**src/rtl/ram_arbiter.sv**
```systemverilog
// Round-robin arbiter sharing one single-port synchronous RAM between two
// requesters, with a tag pipeline routing read data back to its issuer.
module ram_arbiter #(
    parameter int ADDR_WIDTH = 8,
    parameter int DATA_WIDTH = 10,
    parameter int RD_LAT     = 1
) (
    input  logic                  CLK,
    input  logic                  RST,
    input  logic                  A_REQ,
    input  logic                  A_WE,
    input  logic [ADDR_WIDTH-1:0] A_ADDR,
    input  logic [DATA_WIDTH-1:0] A_DIN,
    output logic                  A_GNT,
    output logic                  A_RVALID,
    output logic [DATA_WIDTH-1:0] A_RDATA,
    input  logic                  B_REQ,
    input  logic                  B_WE,
    input  logic [ADDR_WIDTH-1:0] B_ADDR,
    input  logic [DATA_WIDTH-1:0] B_DIN,
    output logic                  B_GNT,
    output logic                  B_RVALID,
    output logic [DATA_WIDTH-1:0] B_RDATA,
    output logic                  RAM_EN,
    output logic                  RAM_WE,
    output logic [ADDR_WIDTH-1:0] RAM_ADDR,
    output logic [DATA_WIDTH-1:0] RAM_DIN,
    input  logic [DATA_WIDTH-1:0] RAM_DOUT
);

    localparam logic PORT_A = 1'b0;
    localparam logic PORT_B = 1'b1;
    localparam int   DEPTH  = RD_LAT + 1;

    logic                  last_q, last_d;
    logic                  ram_en_q, ram_en_d;
    logic                  ram_we_q, ram_we_d;
    logic [ADDR_WIDTH-1:0] ram_addr_q, ram_addr_d;
    logic [DATA_WIDTH-1:0] ram_din_q, ram_din_d;
    logic [DEPTH-1:0]      tag_vld_q, tag_vld_d;
    logic [DEPTH-1:0]      tag_port_q, tag_port_d;
    logic                  a_rvalid_q, a_rvalid_d;
    logic                  b_rvalid_q, b_rvalid_d;
    logic [DATA_WIDTH-1:0] a_rdata_q, a_rdata_d;
    logic [DATA_WIDTH-1:0] b_rdata_q, b_rdata_d;

    logic                  a_gnt, b_gnt, gnt;
    logic                  sel_we;
    logic [ADDR_WIDTH-1:0] sel_addr;
    logic [DATA_WIDTH-1:0] sel_din;
    logic                  tag_out_vld, tag_out_port;

    // Pick at most one requester; on contention the port not served last wins.
    always_comb begin
        a_gnt = 1'b0;
        b_gnt = 1'b0;
        if (!RST) begin
            if (A_REQ && (!B_REQ || last_q == PORT_B)) begin
                a_gnt = 1'b1;
            end else if (B_REQ) begin
                b_gnt = 1'b1;
            end
        end
    end

    // Build the next RAM command, priority pointer, tag shift and read return.
    always_comb begin
        gnt      = a_gnt | b_gnt;
        sel_we   = a_gnt ? A_WE   : B_WE;
        sel_addr = a_gnt ? A_ADDR : B_ADDR;
        sel_din  = a_gnt ? A_DIN  : B_DIN;

        ram_en_d   = gnt;
        ram_we_d   = gnt & sel_we;
        ram_addr_d = gnt ? sel_addr : ram_addr_q;
        ram_din_d  = gnt ? sel_din  : ram_din_q;
        last_d     = gnt ? b_gnt    : last_q;

        tag_vld_d  = {tag_vld_q[DEPTH-2:0], gnt & ~sel_we};
        tag_port_d = {tag_port_q[DEPTH-2:0], b_gnt};

        tag_out_vld  = tag_vld_q[DEPTH-1];
        tag_out_port = tag_port_q[DEPTH-1];

        a_rvalid_d = tag_out_vld & (tag_out_port == PORT_A);
        b_rvalid_d = tag_out_vld & (tag_out_port == PORT_B);
        a_rdata_d  = a_rvalid_d ? RAM_DOUT : a_rdata_q;
        b_rdata_d  = b_rvalid_d ? RAM_DOUT : b_rdata_q;
    end

    // State registers; reset drops in-flight tags so their data is never returned.
    always_ff @(posedge CLK) begin
        if (RST) begin
            last_q     <= PORT_B;
            ram_en_q   <= 1'b0;
            ram_we_q   <= 1'b0;
            ram_addr_q <= '0;
            ram_din_q  <= '0;
            tag_vld_q  <= '0;
            tag_port_q <= '0;
            a_rvalid_q <= 1'b0;
            b_rvalid_q <= 1'b0;
            a_rdata_q  <= '0;
            b_rdata_q  <= '0;
        end else begin
            last_q     <= last_d;
            ram_en_q   <= ram_en_d;
            ram_we_q   <= ram_we_d;
            ram_addr_q <= ram_addr_d;
            ram_din_q  <= ram_din_d;
            tag_vld_q  <= tag_vld_d;
            tag_port_q <= tag_port_d;
            a_rvalid_q <= a_rvalid_d;
            b_rvalid_q <= b_rvalid_d;
            a_rdata_q  <= a_rdata_d;
            b_rdata_q  <= b_rdata_d;
        end
    end

    assign A_GNT    = a_gnt;
    assign B_GNT    = b_gnt;
    assign A_RVALID = a_rvalid_q;
    assign B_RVALID = b_rvalid_q;
    assign A_RDATA  = a_rdata_q;
    assign B_RDATA  = b_rdata_q;
    assign RAM_EN   = ram_en_q;
    assign RAM_WE   = ram_we_q;
    assign RAM_ADDR = ram_addr_q;
    assign RAM_DIN  = ram_din_q;

endmodule

```
**config.mk**
```make
export PLATFORM = ihp-sg13g2
export DESIGN_NAME = ram_arbiter
export DESIGN_NICKNAME = d
export VERILOG_FILES = /design/src/rtl/ram_arbiter.sv
export SDC_FILE = /design/constraint.sdc
export NUM_CORES = 1
export LEC_CHECK = 0
export BUFFER_PORTS_ARGS = -buffer_cell sg13g2_buf_2
export CAP_MARGIN = 20
export CORE_UTILIZATION = 54
export CTS_CLUSTER_SIZE = 4
export DETAILED_ROUTE_END_ITERATION = 10
export PLACE_DENSITY_LB_ADDON = 0.15
export SLEW_MARGIN = 20
export SYNTH_ARGS = -nofsm -noshare
export SYNTH_HDL_FRONTEND = slang
export SYNTH_SLANG_ARGS = --single-unit
export TNS_END_PERCENT = 50
```
**constraint.sdc**
```tcl
create_clock -name CLK -period 2.2 [get_ports CLK]
set_input_delay 0.22 -clock CLK [delete_from_list [all_inputs] [get_ports CLK]]
set_output_delay 0.22 -clock CLK [all_outputs]
set_load 0.01 [all_outputs]
```
* Word-level counts from Yosys, hierarchy flattened
Index checks and enable logic that the tools add are counted.
** Word-level totals
- Word-level logic and storage cells :: 29
- Output and inout bits :: 44
- Register bits after elaboration :: 47
** Cells by class
- Multiplexer cells :: 8
- Bitwise logic cells :: 7
- Reduce and logical (&&, ||, !) cells :: 3
** Operator list (count)
- 10-bit 2-to-1 mux :: 1
- 8-bit 2-to-1 mux :: 1
- 1-bit 2-to-1 mux :: 6
- 1-bit AND :: 4
- 1-bit inverter :: 2
- 1-bit logical AND :: 1
- 1-bit zero test :: 1
- 1-bit logical OR :: 1
- 1-bit OR :: 1

* Depth between registers and ports, before layout
Gate-level depths: netlist of run 1.
- Word-level depth :: 8
- Mapped depth :: 5

* Worst setup path before layout of run 1
OpenSTA, ideal clock, no wires.
- Path kind :: input to register
- From :: in RST
- To :: reg ram_din_q[6] (netlist: RAM_DIN[6])
- Library setup time :: 116 ps
- Required time :: 2084 ps
- Arrival time :: 772 ps
- Cell stages on the path :: 5
- Path slack :: 1312 ps
- Path through :: buf_8 > nor3_2 > buf_8 > and2_1 > or3_1
** On the way
- Cells in the longest elaborated chain, start to end :: 2
** Ends and longest elaborated chain
- start: declaration :: line 9 : input logic RST,
- 1-bit 2-to-1 mux :: line 57 : if (!RST) begin
- 10-bit 2-to-1 mux or 1-bit OR (tied branches) :: line 71, 68
- end signal: assignment :: line 110 : ram_din_q <= ram_din_d;
- end: declaration :: line 39 : logic [DATA_WIDTH-1:0] ram_din_q, ram_din_d;
Parallel ways exist; a longest one is shown, timed or not.
A chain may end at the register's enable or synchronous reset.

* Final worst setup path of run 1
- From :: reg last_q
- To :: reg ram_addr_q[1] (netlist: RAM_ADDR[1])
** On the way
- Cells in the longest elaborated chain, start to end :: 5
** Ends and longest elaborated chain
- start: declaration :: line 35 : logic last_q, last_d;
- start signal: assignment :: line 106 : last_q <= last_d;
- 1-bit logical OR (*) :: line 58 : if (A_REQ && (!B_REQ || last_q == PORT_B)) begin
- 1-bit logical AND (*) :: line 58
- 1-bit 2-to-1 mux :: line 58
- 1-bit 2-to-1 mux :: line 57
- 8-bit 2-to-1 mux or 1-bit OR (tied branches) :: line 70, 68
- end signal: assignment :: line 109 : ram_addr_q <= ram_addr_d;
- end: declaration :: line 38 : logic [ADDR_WIDTH-1:0] ram_addr_q, ram_addr_d;
Mark *: on every way between the ends. The rest lies on a longest branch, timed or not.

==> results of run 1 <==
-- cell usage in the layout (no fill, tap or decap), drive strengths merged --
master	Yosys	layout
buf	20	132
dfrbpq	47	47
tiehi	1	47
nand2	43	43
a21oi	21	21
nand2b	21	21
and2	20	20
and3	18	18
a221oi	18	18
or3	18	18
inv	5	6
nor2b	5	5
o21ai	3	3
nor2	2	2
nor3	1	1
nand3	1	1
nand3b	1	1
-- state kept, by name, summed over array words and instances (netlist names) --
name / cells
A_RDATA: 10
A_RVALID: 1
B_RDATA: 10
B_RVALID: 1
RAM_ADDR: 8
RAM_DIN: 10
RAM_EN: 1
RAM_WE: 1
last_q: 1
tag_port_q: 2
tag_vld_q: 2
-- cells by family after synthesis --
group / Yosys count / synth area share, %
simple gates: 130 / 29.2
flops: 47 / 54.1
compound gates: 42 / 11.3
buf+inv: 25 / 5.20
other cells: 1 / 0.171
-- worst register-to-register path, stage delays in order, from the launching register on --
cell and delay, ps:
dfrbpq_1 200, nand2b_1 140, buf_1 140, buf_1 150, buf_1 180, a221oi_1 100
or3_1 140
-- final cells by class --
type	instances	share of cell area [%]
clock buffer	9	2.33
clock inverter	1	0.0973
inverter	5	0.519
multi-input combinational	172	30.8
sequential	47	41.1
tie	47	6.10
timing repair buffer	123	19.0
-- report_power, final --
| part | internal, W | total [W] | switching, W |
|---|---|---|---|
| sequential | 0.00120 | 0.00121 | 0.0000127 |
| clock | 0.000152 | 0.000331 | 0.000179 |
| combinational | 0.0000841 | 0.000169 | 0.0000851 |
-- metal layers --
metal   vias to the layer above  GRT usage (%)  share of wire [%]
Metal2                      870           20.2                 54
Metal4                        0         0.0923                1.3
Metal3                       27           11.9                 45
Metal5                        -              0                  0
Metal1                     1149              -                  -
-- worst paths after layout --
kind                         to  slack (ps)  cells past startpoint
setup / recovery    RAM_ADDR[1]        1020                      6
hold / removal     tag_vld_q[0]         150                      2
setup reg to reg    RAM_ADDR[1]        1020                      6
hold reg to reg   tag_port_q[1]         260                      1
-- per-stage QoR --
stage / setup WS, ps / hold slack [ps] / utilization [%] / instance area, µm² / total power (W)
final: 1020 / 155 / 72.9 / 5600 / 0.00171
after global routing: 932 / 137 / 72.9 / 5600 / 0.00177
after CTS: 1030 / 147 / 72.9 / 5600 / 0.00173
after detailed placement: 936 / 254 / 71.1 / 5460 / 0.00140
after global placement: 998 / 250 / 71.1 / 5460 / 0.00139
after floorplan: 1310 / 246 / - / 4590 / 0.00132
==> out/metrics.csv, run 1 <==
metric,value,unit
area of the core,7680,µm²
"most used cell, CP",buf_1,
# DRC,0,
pins over their fanout limit,0,
Main synth FF type,dfrbpq_1,
Final Hold Viols,0,
"Worst Path Class, Setup",reg2reg,
sequential-to-total area share from yosys stat,54.1,%
worst-path cell chain,nand2b_1 -> buf_1 -> buf_1 -> buf_1 -> a221oi_1 -> or3_1,
Max Slew Vio Count,0,
Worst IR Drop VDD,2.79,mV
"delay-heaviest family, CP",buffers and inverters,
Max Freq,0.847,GHz
wire length on Metal4,108,µm
post-cts repair resize count,0,
wl on Metal2,4660,µm
WP data required,2310,ps
H-tree depth,3,
initial core utilization,55.4,%
Die ar.,15300,µm²
TAP cells,0,
Worst-Skew Late Latency,220,ps
outcome,finished clean,
I/O pin cnt,96,
Die Span Y,124,µm
row count,23,
first-pass GRT wire length,13400,µm
Placed Instances,394,
CP max stage cell,dfrbpq_1,
Seq. cell area,2300,µm²
"Max FO, Critical Path",8,
Synth Cell Area,4250,µm²
Setup crit end kind,flip-flop,
"top cells by area, synth","dfrbpq_1 (54%), nand2_1 (7.3%), a221oi_1 (6.1%), and3_1 (5.4%), or3_1 (5.4%)",
hold_sp,B_WE,
Post-CTS Hold Fix Bufs,0,
CTS tree,done,
# Max-Cap Violations,0,
top cell type's share of synthesized area,54.1,%
Min-Delay Path Class,in2reg,
Post-Syn Instances,245,
CP Data Arrival Time,1290,ps
share of layout cells above drive strength 1,26.5,%
Final min period,1180,ps
Layout Area Growth over Synthesis,31.6,%
Vias per Instance,5.06,
CP startpoint kind,flip-flop,
Crit path largest cell delay,200,ps
Pwr per Cell Area,306,nW/µm²
RSZ-0062 raised after global routing,no,
P_leak,159,nW
Post-synth top cells,"dfrbpq_1 (47), nand2_1 (43), a21oi_1 (21), nand2b_1 (21), and2_1 (20)",
post-route ant nets,0,
Setup-failing EPs final,0,
Final Net Count,457,
vias in the first global route,2164,
number of antenna violations at the first check in global routing,0,
Non-Filler Instances,404,
largest net degree at the start of global routing,9,
Port Buffers,95,
YS warnings,1,
DP HPWL,7020,µm
Root Buffer,buf_4,
Pre-antenna DRT Iters,4,
Routed WL per cell,21.4,µm
number of antenna diodes,0,
Total Routing Usage GR,7.76,%
worst flop-to-flop path startpoint,last_q,
Worst Skew,4.87,ps
Slew headroom,90.4,%
Fill cells,380,
DRT iter0 DRCs,91,
GP Congestion,0.544,
post-CTS setup buffer count,0,
Yosys reg bits,47,
total CTS buffers,9,
Metal3 WL,3870,µm
Congestion Overflow GR,0,
CP startpoint,last_q,
Final TNS setup,0,ps
Critical path buffers and inverters,3,
Bufs on Longest Clock Path,2,
clock sink total,47,
total number of vias,2046,
worst-margin pin slew,240,ps
synth unique cells,22,
Yosys top cell by area,dfrbpq_1,
most frequent cell after synthesis,dfrbpq_1,
"wirelength, routed",8640,µm
Die X,124,µm
period utilization,53.7,%
Avg Inst Size Synth,17.4,µm²
area of the multi-input gates,1720,µm²
clk slew on worst S/H paths,40,ps
Power figures use the tool's default switching activity.
==> run 2: changes to the inputs <==
--- a/config.mk
+++ b/config.mk
@@ -7,7 +7,7 @@
 export LEC_CHECK = 0
 export BUFFER_PORTS_ARGS = -buffer_cell sg13g2_buf_2
 export CAP_MARGIN = 20
-export CORE_UTILIZATION = 54
+export CORE_UTILIZATION = 50
 export CTS_CLUSTER_SIZE = 4
 export DETAILED_ROUTE_END_ITERATION = 10
 export PLACE_DENSITY_LB_ADDON = 0.15
==> constraint.sdc (replaced) <==
create_clock -name CLK -period 1.1 [get_ports CLK]
set_input_delay 0.11 -clock CLK [delete_from_list [all_inputs] [get_ports CLK]]
set_output_delay 0.11 -clock CLK [all_outputs]
set_load 0.01 [all_outputs]
==> run 2 against run 1 <==
  * Highest routed layer unchanged
  * Global-route usage fell by 0.38 points
  * Setup slack got worse by 890 ps
  * Total power up 100%
  * Sequential power up 100%
==> out/metrics.csv, run 2 (synthesis results as in run 1) <==
metric,value,unit,change
outcome,finished clean,,unchanged
Final Net Count,461,,was 457
post-layout worst setup margin,126,ps,was 1020 ps
"delay-heaviest family, CP",simple AND/OR/NAND/NOR gates,,was buffers and inverters
first-pass GRT wire length,13100,µm,was 13400 µm
CP startpoint kind,flip-flop,,unchanged
Final TNS setup,0,ps,unchanged
Fill cells,405,,was 380
hold_sp,B_WE,,unchanged
# DRC,0,,unchanged
Placement Setup Slack,167,ps,was 936 ps
area of the multi-input gates,1720,µm²,unchanged
CTS tree,done,,unchanged
Root Buffer,buf_4,,unchanged
# Max-Cap Violations,0,,unchanged
post-CTS setup buffer count,0,,unchanged
Crit. path cell count,4,,was 6
R2R depth,5,,was 6
Congestion Overflow GR,0,,unchanged
clock sink total,47,,unchanged
most frequent cells in the layout,"buf_2 (100), dfrbpq_1 (47), tiehi (47)",,"was buf_2 (95), dfrbpq_1 (47), tiehi (47)"
Total Routing Usage GR,7.38,%,was 7.76%
CP Data Arrival Time,860,ps,was 1290 ps
Vias per Instance,5.02,,was 5.06
Worst IR Drop VDD,7.67,mV,was 2.79 mV
Crit path largest cell delay,200,ps,about the same
total number of vias,2049,,was 2046
Die ar.,16200,µm²,was 15300 µm²
Pwr per Cell Area,605,nW/µm²,was 306 nW/µm²
clk slew on worst S/H paths,50,ps,was 40 ps
I/O pin cnt,96,,unchanged
Min-Delay Path Class,in2reg,,unchanged
"most common cell after layout, fill and taps aside",buf_2,,unchanged
Hold Path Stages,2,,unchanged
period utilization,88.5,%,
area of the core,8320,µm²,was 7680 µm²
worst-margin pin slew,193,ps,was 240 ps
Max Freq,1.03,GHz,
Layout Area Growth over Synthesis,33.6,%,was 31.6%
Seq. cell area,2300,µm²,unchanged
DRT iter0 DRCs,139,,was 91
Worst-Skew Late Latency,230,ps,was 220 ps
Setup-failing EPs final,0,,unchanged
worst-path cell chain,nand2b_1 -> buf_1 -> and2_1 -> buf_2,,was nand2b_1 -> buf_1 -> buf_1 -> buf_1 -> a221oi_1 -> or3_1
TAP cells,0,,unchanged
reg2reg end,RAM_DIN[9],,was RAM_ADDR[1]
Routed WL per cell,21.0,µm,was 21.4 µm
CP max stage cell,dfrbpq_1,,unchanged
initial core utilization,51.1,%,was 55.4%
DP HPWL,7090,µm,was 7020 µm
worst flop-to-flop path startpoint,last_q,,unchanged
Post-CTS Hold Fix Bufs,0,,unchanged
row count,24,,was 23
Die Span Y,127,µm,was 124 µm
P_leak,198,nW,was 159 nW
number of antenna violations at the first check in global routing,0,,unchanged
Die X,127,µm,was 124 µm
WP data required,990,ps,was 2310 ps
Worst Skew,4.44,ps,was 4.87 ps
total CTS buffers,9,,unchanged
Hold WS,27.2,ps,was 155 ps
largest net degree at the start of global routing,9,,unchanged
post-cts repair resize count,0,,unchanged
Final Hold Viols,0,,unchanged
number of antenna diodes,0,,unchanged
"wirelength, routed",8550,µm,was 8640 µm
RSZ-0062 raised after global routing,no,,unchanged
"Worst Path Class, Setup",reg2out,,was reg2reg
Setup crit end kind,output port,,was flip-flop
Reg2Reg Setup Slack,150,ps,was 1020 ps
Worst Hold End,tag_vld_q[0],,unchanged
Slew headroom,92.3,%,was 90.4%
H-tree depth,3,,unchanged
vias in the first global route,2119,,was 2164
Final min period,974,ps,
"Max FO, Critical Path",5,,was 8
Max Slew Vio Count,0,,unchanged
Port Buffers,95,,unchanged
pins over their fanout limit,0,,unchanged
Pre-antenna DRT Iters,4,,unchanged
Critical path buffers and inverters,2,,was 3
Bufs on Longest Clock Path,2,,unchanged
share of layout cells above drive strength 1,28.4,%,was 26.5%
post-route ant nets,0,,unchanged
GP Congestion,0.520,,was 0.544
-- run 2: cell types whose count changed in the layout (fill, tap and decap cells not counted), sizes merged --
cell	change
buf	+4
-- run 2: worst max-delay path by stage --
stage	startpoint	end	slack, ps
2_1_floorplan	last_q	RAM_ADDR[0]	280
3_3_place_gp	RST	RAM_ADDR[0]	190
3_5_place_dp	A_REQ	RAM_ADDR[4]	170
4_1_cts	last_q	A_GNT	120
5_1_grt	last_q	A_GNT	40
6_report	last_q	A_GNT	130
-- run 2: through the flow --
step | instance area (µm²) | instances | total power, W | utilization, %
2_1_floorplan | 4590 | 291 | 0.00263 | -
6_report | 5680 | 408 | 0.00344 | 68.3
4_1_cts | 5680 | 408 | 0.00347 | 68.3
5_1_grt | 5680 | 408 | 0.00358 | 68.3
3_5_place_dp | 5540 | 398 | 0.00281 | 66.7
3_3_place_gp | 5540 | 398 | 0.00280 | 66.7
-- run 2: metal layers --
layer	up-vias	track usage (%)	wire [µm]
Metal1	1157	-	-
Metal4	0	0	103
Metal5	-	0	0
Metal3	29	11.8	3870
Metal2	863	18.5	4580
-- run 2: cell type report --
class / instances / area share [%]
repair buffers: 127 / 20.2
tie cells: 47 / 6.00
flip-flops and latches: 47 / 40.5
clock inverters: 1 / 0.0958
clock buffers: 9 / 2.30
multi-input cells: 172 / 30.3
inverters: 5 / 0.511
-- run 2: power by group --
part | internal (W) | switching [W] | total (W)
Sequential | 0.00240 | 0.0000267 | 0.00243
Clock | 0.000303 | 0.000357 | 0.000660
Combinational | 0.000179 | 0.000168 | 0.000347
==> run 3: changes to the inputs <==
--- a/config.mk
+++ b/config.mk
@@ -7,7 +7,7 @@
 export LEC_CHECK = 0
 export BUFFER_PORTS_ARGS = -buffer_cell sg13g2_buf_2
 export CAP_MARGIN = 20
-export CORE_UTILIZATION = 50
+export CORE_UTILIZATION = 30
 export CTS_CLUSTER_SIZE = 4
 export DETAILED_ROUTE_END_ITERATION = 10
 export PLACE_DENSITY_LB_ADDON = 0.15
==> run 3 against run 2 <==
  * Total power is 0.33% higher
  * Critical path depth is 1 higher
  * Combinational power hardly changed
  * Clock power is 2% higher
  * Critical path type unchanged
  * Critical endpoint unchanged
==> out/metrics.csv, run 3 (synthesis results as in run 1) <==
metric,value,unit,change
outcome,finished clean,,unchanged
"wirelength, routed",9260,µm,was 8550 µm
wire length on Metal4,98,µm,was 103 µm
clk slew on worst S/H paths,40,ps,was 50 ps
I/O pin cnt,96,,unchanged
Int Pwr,0.00288,W,was 0.00289 W
Root Buffer,buf_4,,unchanged
wl on Metal2,4790,µm,was 4580 µm
post-route ant nets,0,,unchanged
sw power,0.000564,W,was 0.000551 W
TAP cells,0,,unchanged
share of layout cells above drive strength 1,28.5,%,was 28.4%
Combinational Power Share,10.1,%,about the same
first-pass GRT wire length,14000,µm,was 13100 µm
number of antenna violations at the first check in global routing,0,,unchanged
Metal3 WL,4370,µm,was 3870 µm
Reg2Reg Setup Slack,130,ps,was 150 ps
Final TNS setup,0,ps,unchanged
DP HPWL,7530,µm,was 7090 µm
total CTS buffers,9,,unchanged
Min-Delay Path Class,in2reg,,unchanged
Worst-Skew Late Latency,230,ps,about the same
Die Span Y,154,µm,was 127 µm
total number of vias,1992,,was 2049
H-tree depth,3,,unchanged
CP max stage cell,dfrbpq_2,,was dfrbpq_1
# Max-Cap Violations,0,,unchanged
DRT iter0 DRCs,99,,was 139
Max Slew Vio Count,0,,unchanged
row count,31,,was 24
Layout Area Growth over Synthesis,33.3,%,was 33.6%
GP Congestion,0.515,,was 0.520
"Max FO, Critical Path",8,,was 5
Max Freq,0.976,GHz,was 1.03 GHz
pins over their fanout limit,0,,unchanged
CP Data Arrival Time,910,ps,was 860 ps
P_leak,525,nW,was 198 nW
Critical path buffers and inverters,3,,was 2
initial core utilization,30.6,%,was 51.1%
Final min period,1020,ps,was 974 ps
Slew headroom,93.2,%,was 92.3%
worst-margin pin slew,171,ps,was 193 ps
Bufs on Longest Clock Path,2,,unchanged
"Worst Path Class, Setup",reg2out,,unchanged
Crit path largest cell delay,190,ps,was 200 ps
Final Net Count,460,,was 461
clock sink total,47,,unchanged
Setup crit end kind,output port,,unchanged
most frequent cells in the layout,"buf_2 (100), tiehi (47), dfrbpq_1 (46)",,"was buf_2 (100), dfrbpq_1 (47), tiehi (47)"
Sequential Power Share,70.4,%,was 70.7%
total power,0.00345,W,was 0.00344 W
Vias per Instance,4.89,,was 5.02
Routed WL per cell,22.8,µm,was 21.0 µm
Crit. path cell count,5,,was 4
Pwr per Cell Area,608,nW/µm²,was 605 nW/µm²
RSZ-0062 raised after global routing,no,,unchanged
CP startpoint kind,flip-flop,,unchanged
Die ar.,23700,µm²,was 16200 µm²
vias in the first global route,2111,,was 2119
Congestion Overflow GR,0,,unchanged
Final Hold Viols,0,,unchanged
Clock power frac,19.5,%,was 19.2%
Worst Skew,4.19,ps,was 4.44 ps
Fill cells,942,,was 405
area of the core,13900,µm²,was 8320 µm²
"delay-heaviest family, CP",buffers and inverters,,was simple AND/OR/NAND/NOR gates
number of antenna diodes,0,,unchanged
Worst IR Drop VDD,3.62,mV,was 7.67 mV
sw frac,16.4,%,was 16.0%
WP data required,990,ps,about the same
worst-path cell chain,nand2b_1 -> buf_8 -> buf_4 -> and2_1 -> buf_2,,was nand2b_1 -> buf_1 -> and2_1 -> buf_2
Die X,154,µm,was 127 µm
R2R depth,5,,unchanged
Pre-antenna DRT Iters,4,,unchanged
largest net degree at the start of global routing,9,,unchanged
period utilization,93.1,%,was 88.5%
# DRC,0,,unchanged
Hold Path Stages,2,,unchanged
Total Routing Usage GR,5.37,%,was 7.38%
CTS tree,done,,unchanged
Port Buffers,95,,unchanged
Setup-failing EPs final,0,,unchanged
"most common cell after layout, fill and taps aside",buf_2,,unchanged
==> run 3: area by class of cell <==
type	count	area (µm²)	area share, %
sequential	47	2300	40.7
clock inverter	1	5.44	0.0960
inverter	5	29.0	0.512
timing repair buffer	126	1140	20.0
clock buffer	9	131	2.30
tie	47	341	6.02
multi-input combinational	172	1720	30.4
==> run 3: worst paths after layout <==
kind                 startpoint       endpoint
setup reg to reg         last_q     RAM_DIN[9]
setup / recovery         last_q          A_GNT
hold reg to reg   tag_port_q[0]  tag_port_q[1]
hold / removal             B_WE   tag_vld_q[0]
==> run 3: worst reg2reg max path: cells and delay by family, from the launching register on <==
kind / cells / stage delay, ps
AO/OA/AOI/OAI: 1 / 170
buffers and inverters: 2 / 260
flip-flops: 1 / 190
AND/OR/NAND/NOR: 2 / 240
==> run 3: routing by layer <==
layer	vias up	track usage, %	share of wire, %
Metal1	1156	-	-
Metal2	815	12.9	52
Metal3	21	9.01	47
Metal4	0	0	1.1
Metal5	-	0	0
==> run 3: through the flow <==
stage | hold WS, ps | instances | utilization, % | area [µm²] | setup WS, ps
5_1_grt | 16.9 | 407 | 40.8 | 5670 | 5.39
2_1_floorplan | 191 | 291 | - | 4590 | 283
6_report | 28.9 | 407 | 40.8 | 5670 | 75.7
3_5_place_dp | 251 | 397 | 39.7 | 5510 | 155
4_1_cts | 13.8 | 407 | 40.7 | 5650 | 23.2
3_3_place_gp | 251 | 397 | 39.7 | 5510 | 161
==> run 3: what timing repair did <==
item | in CTS | in global routing
hold buffers | 0 | 0
endpoints found under the setup margin | 1 | 1
cloned | 0 | 0
resized for setup | 1 | 3
setup buffers | 0 | 0
==> run 3: power groups by stage <==
stage	Sequential, W	Combinational, W	Clock [W]
after floorplan	0.00247	0.000163	0
after global placement	0.00246	0.000348	0
after detailed placement	0.00246	0.000349	0
after CTS	0.00243	0.000350	0.000714
after global routing	0.00243	0.000389	0.000775
final	0.00243	0.000347	0.000673
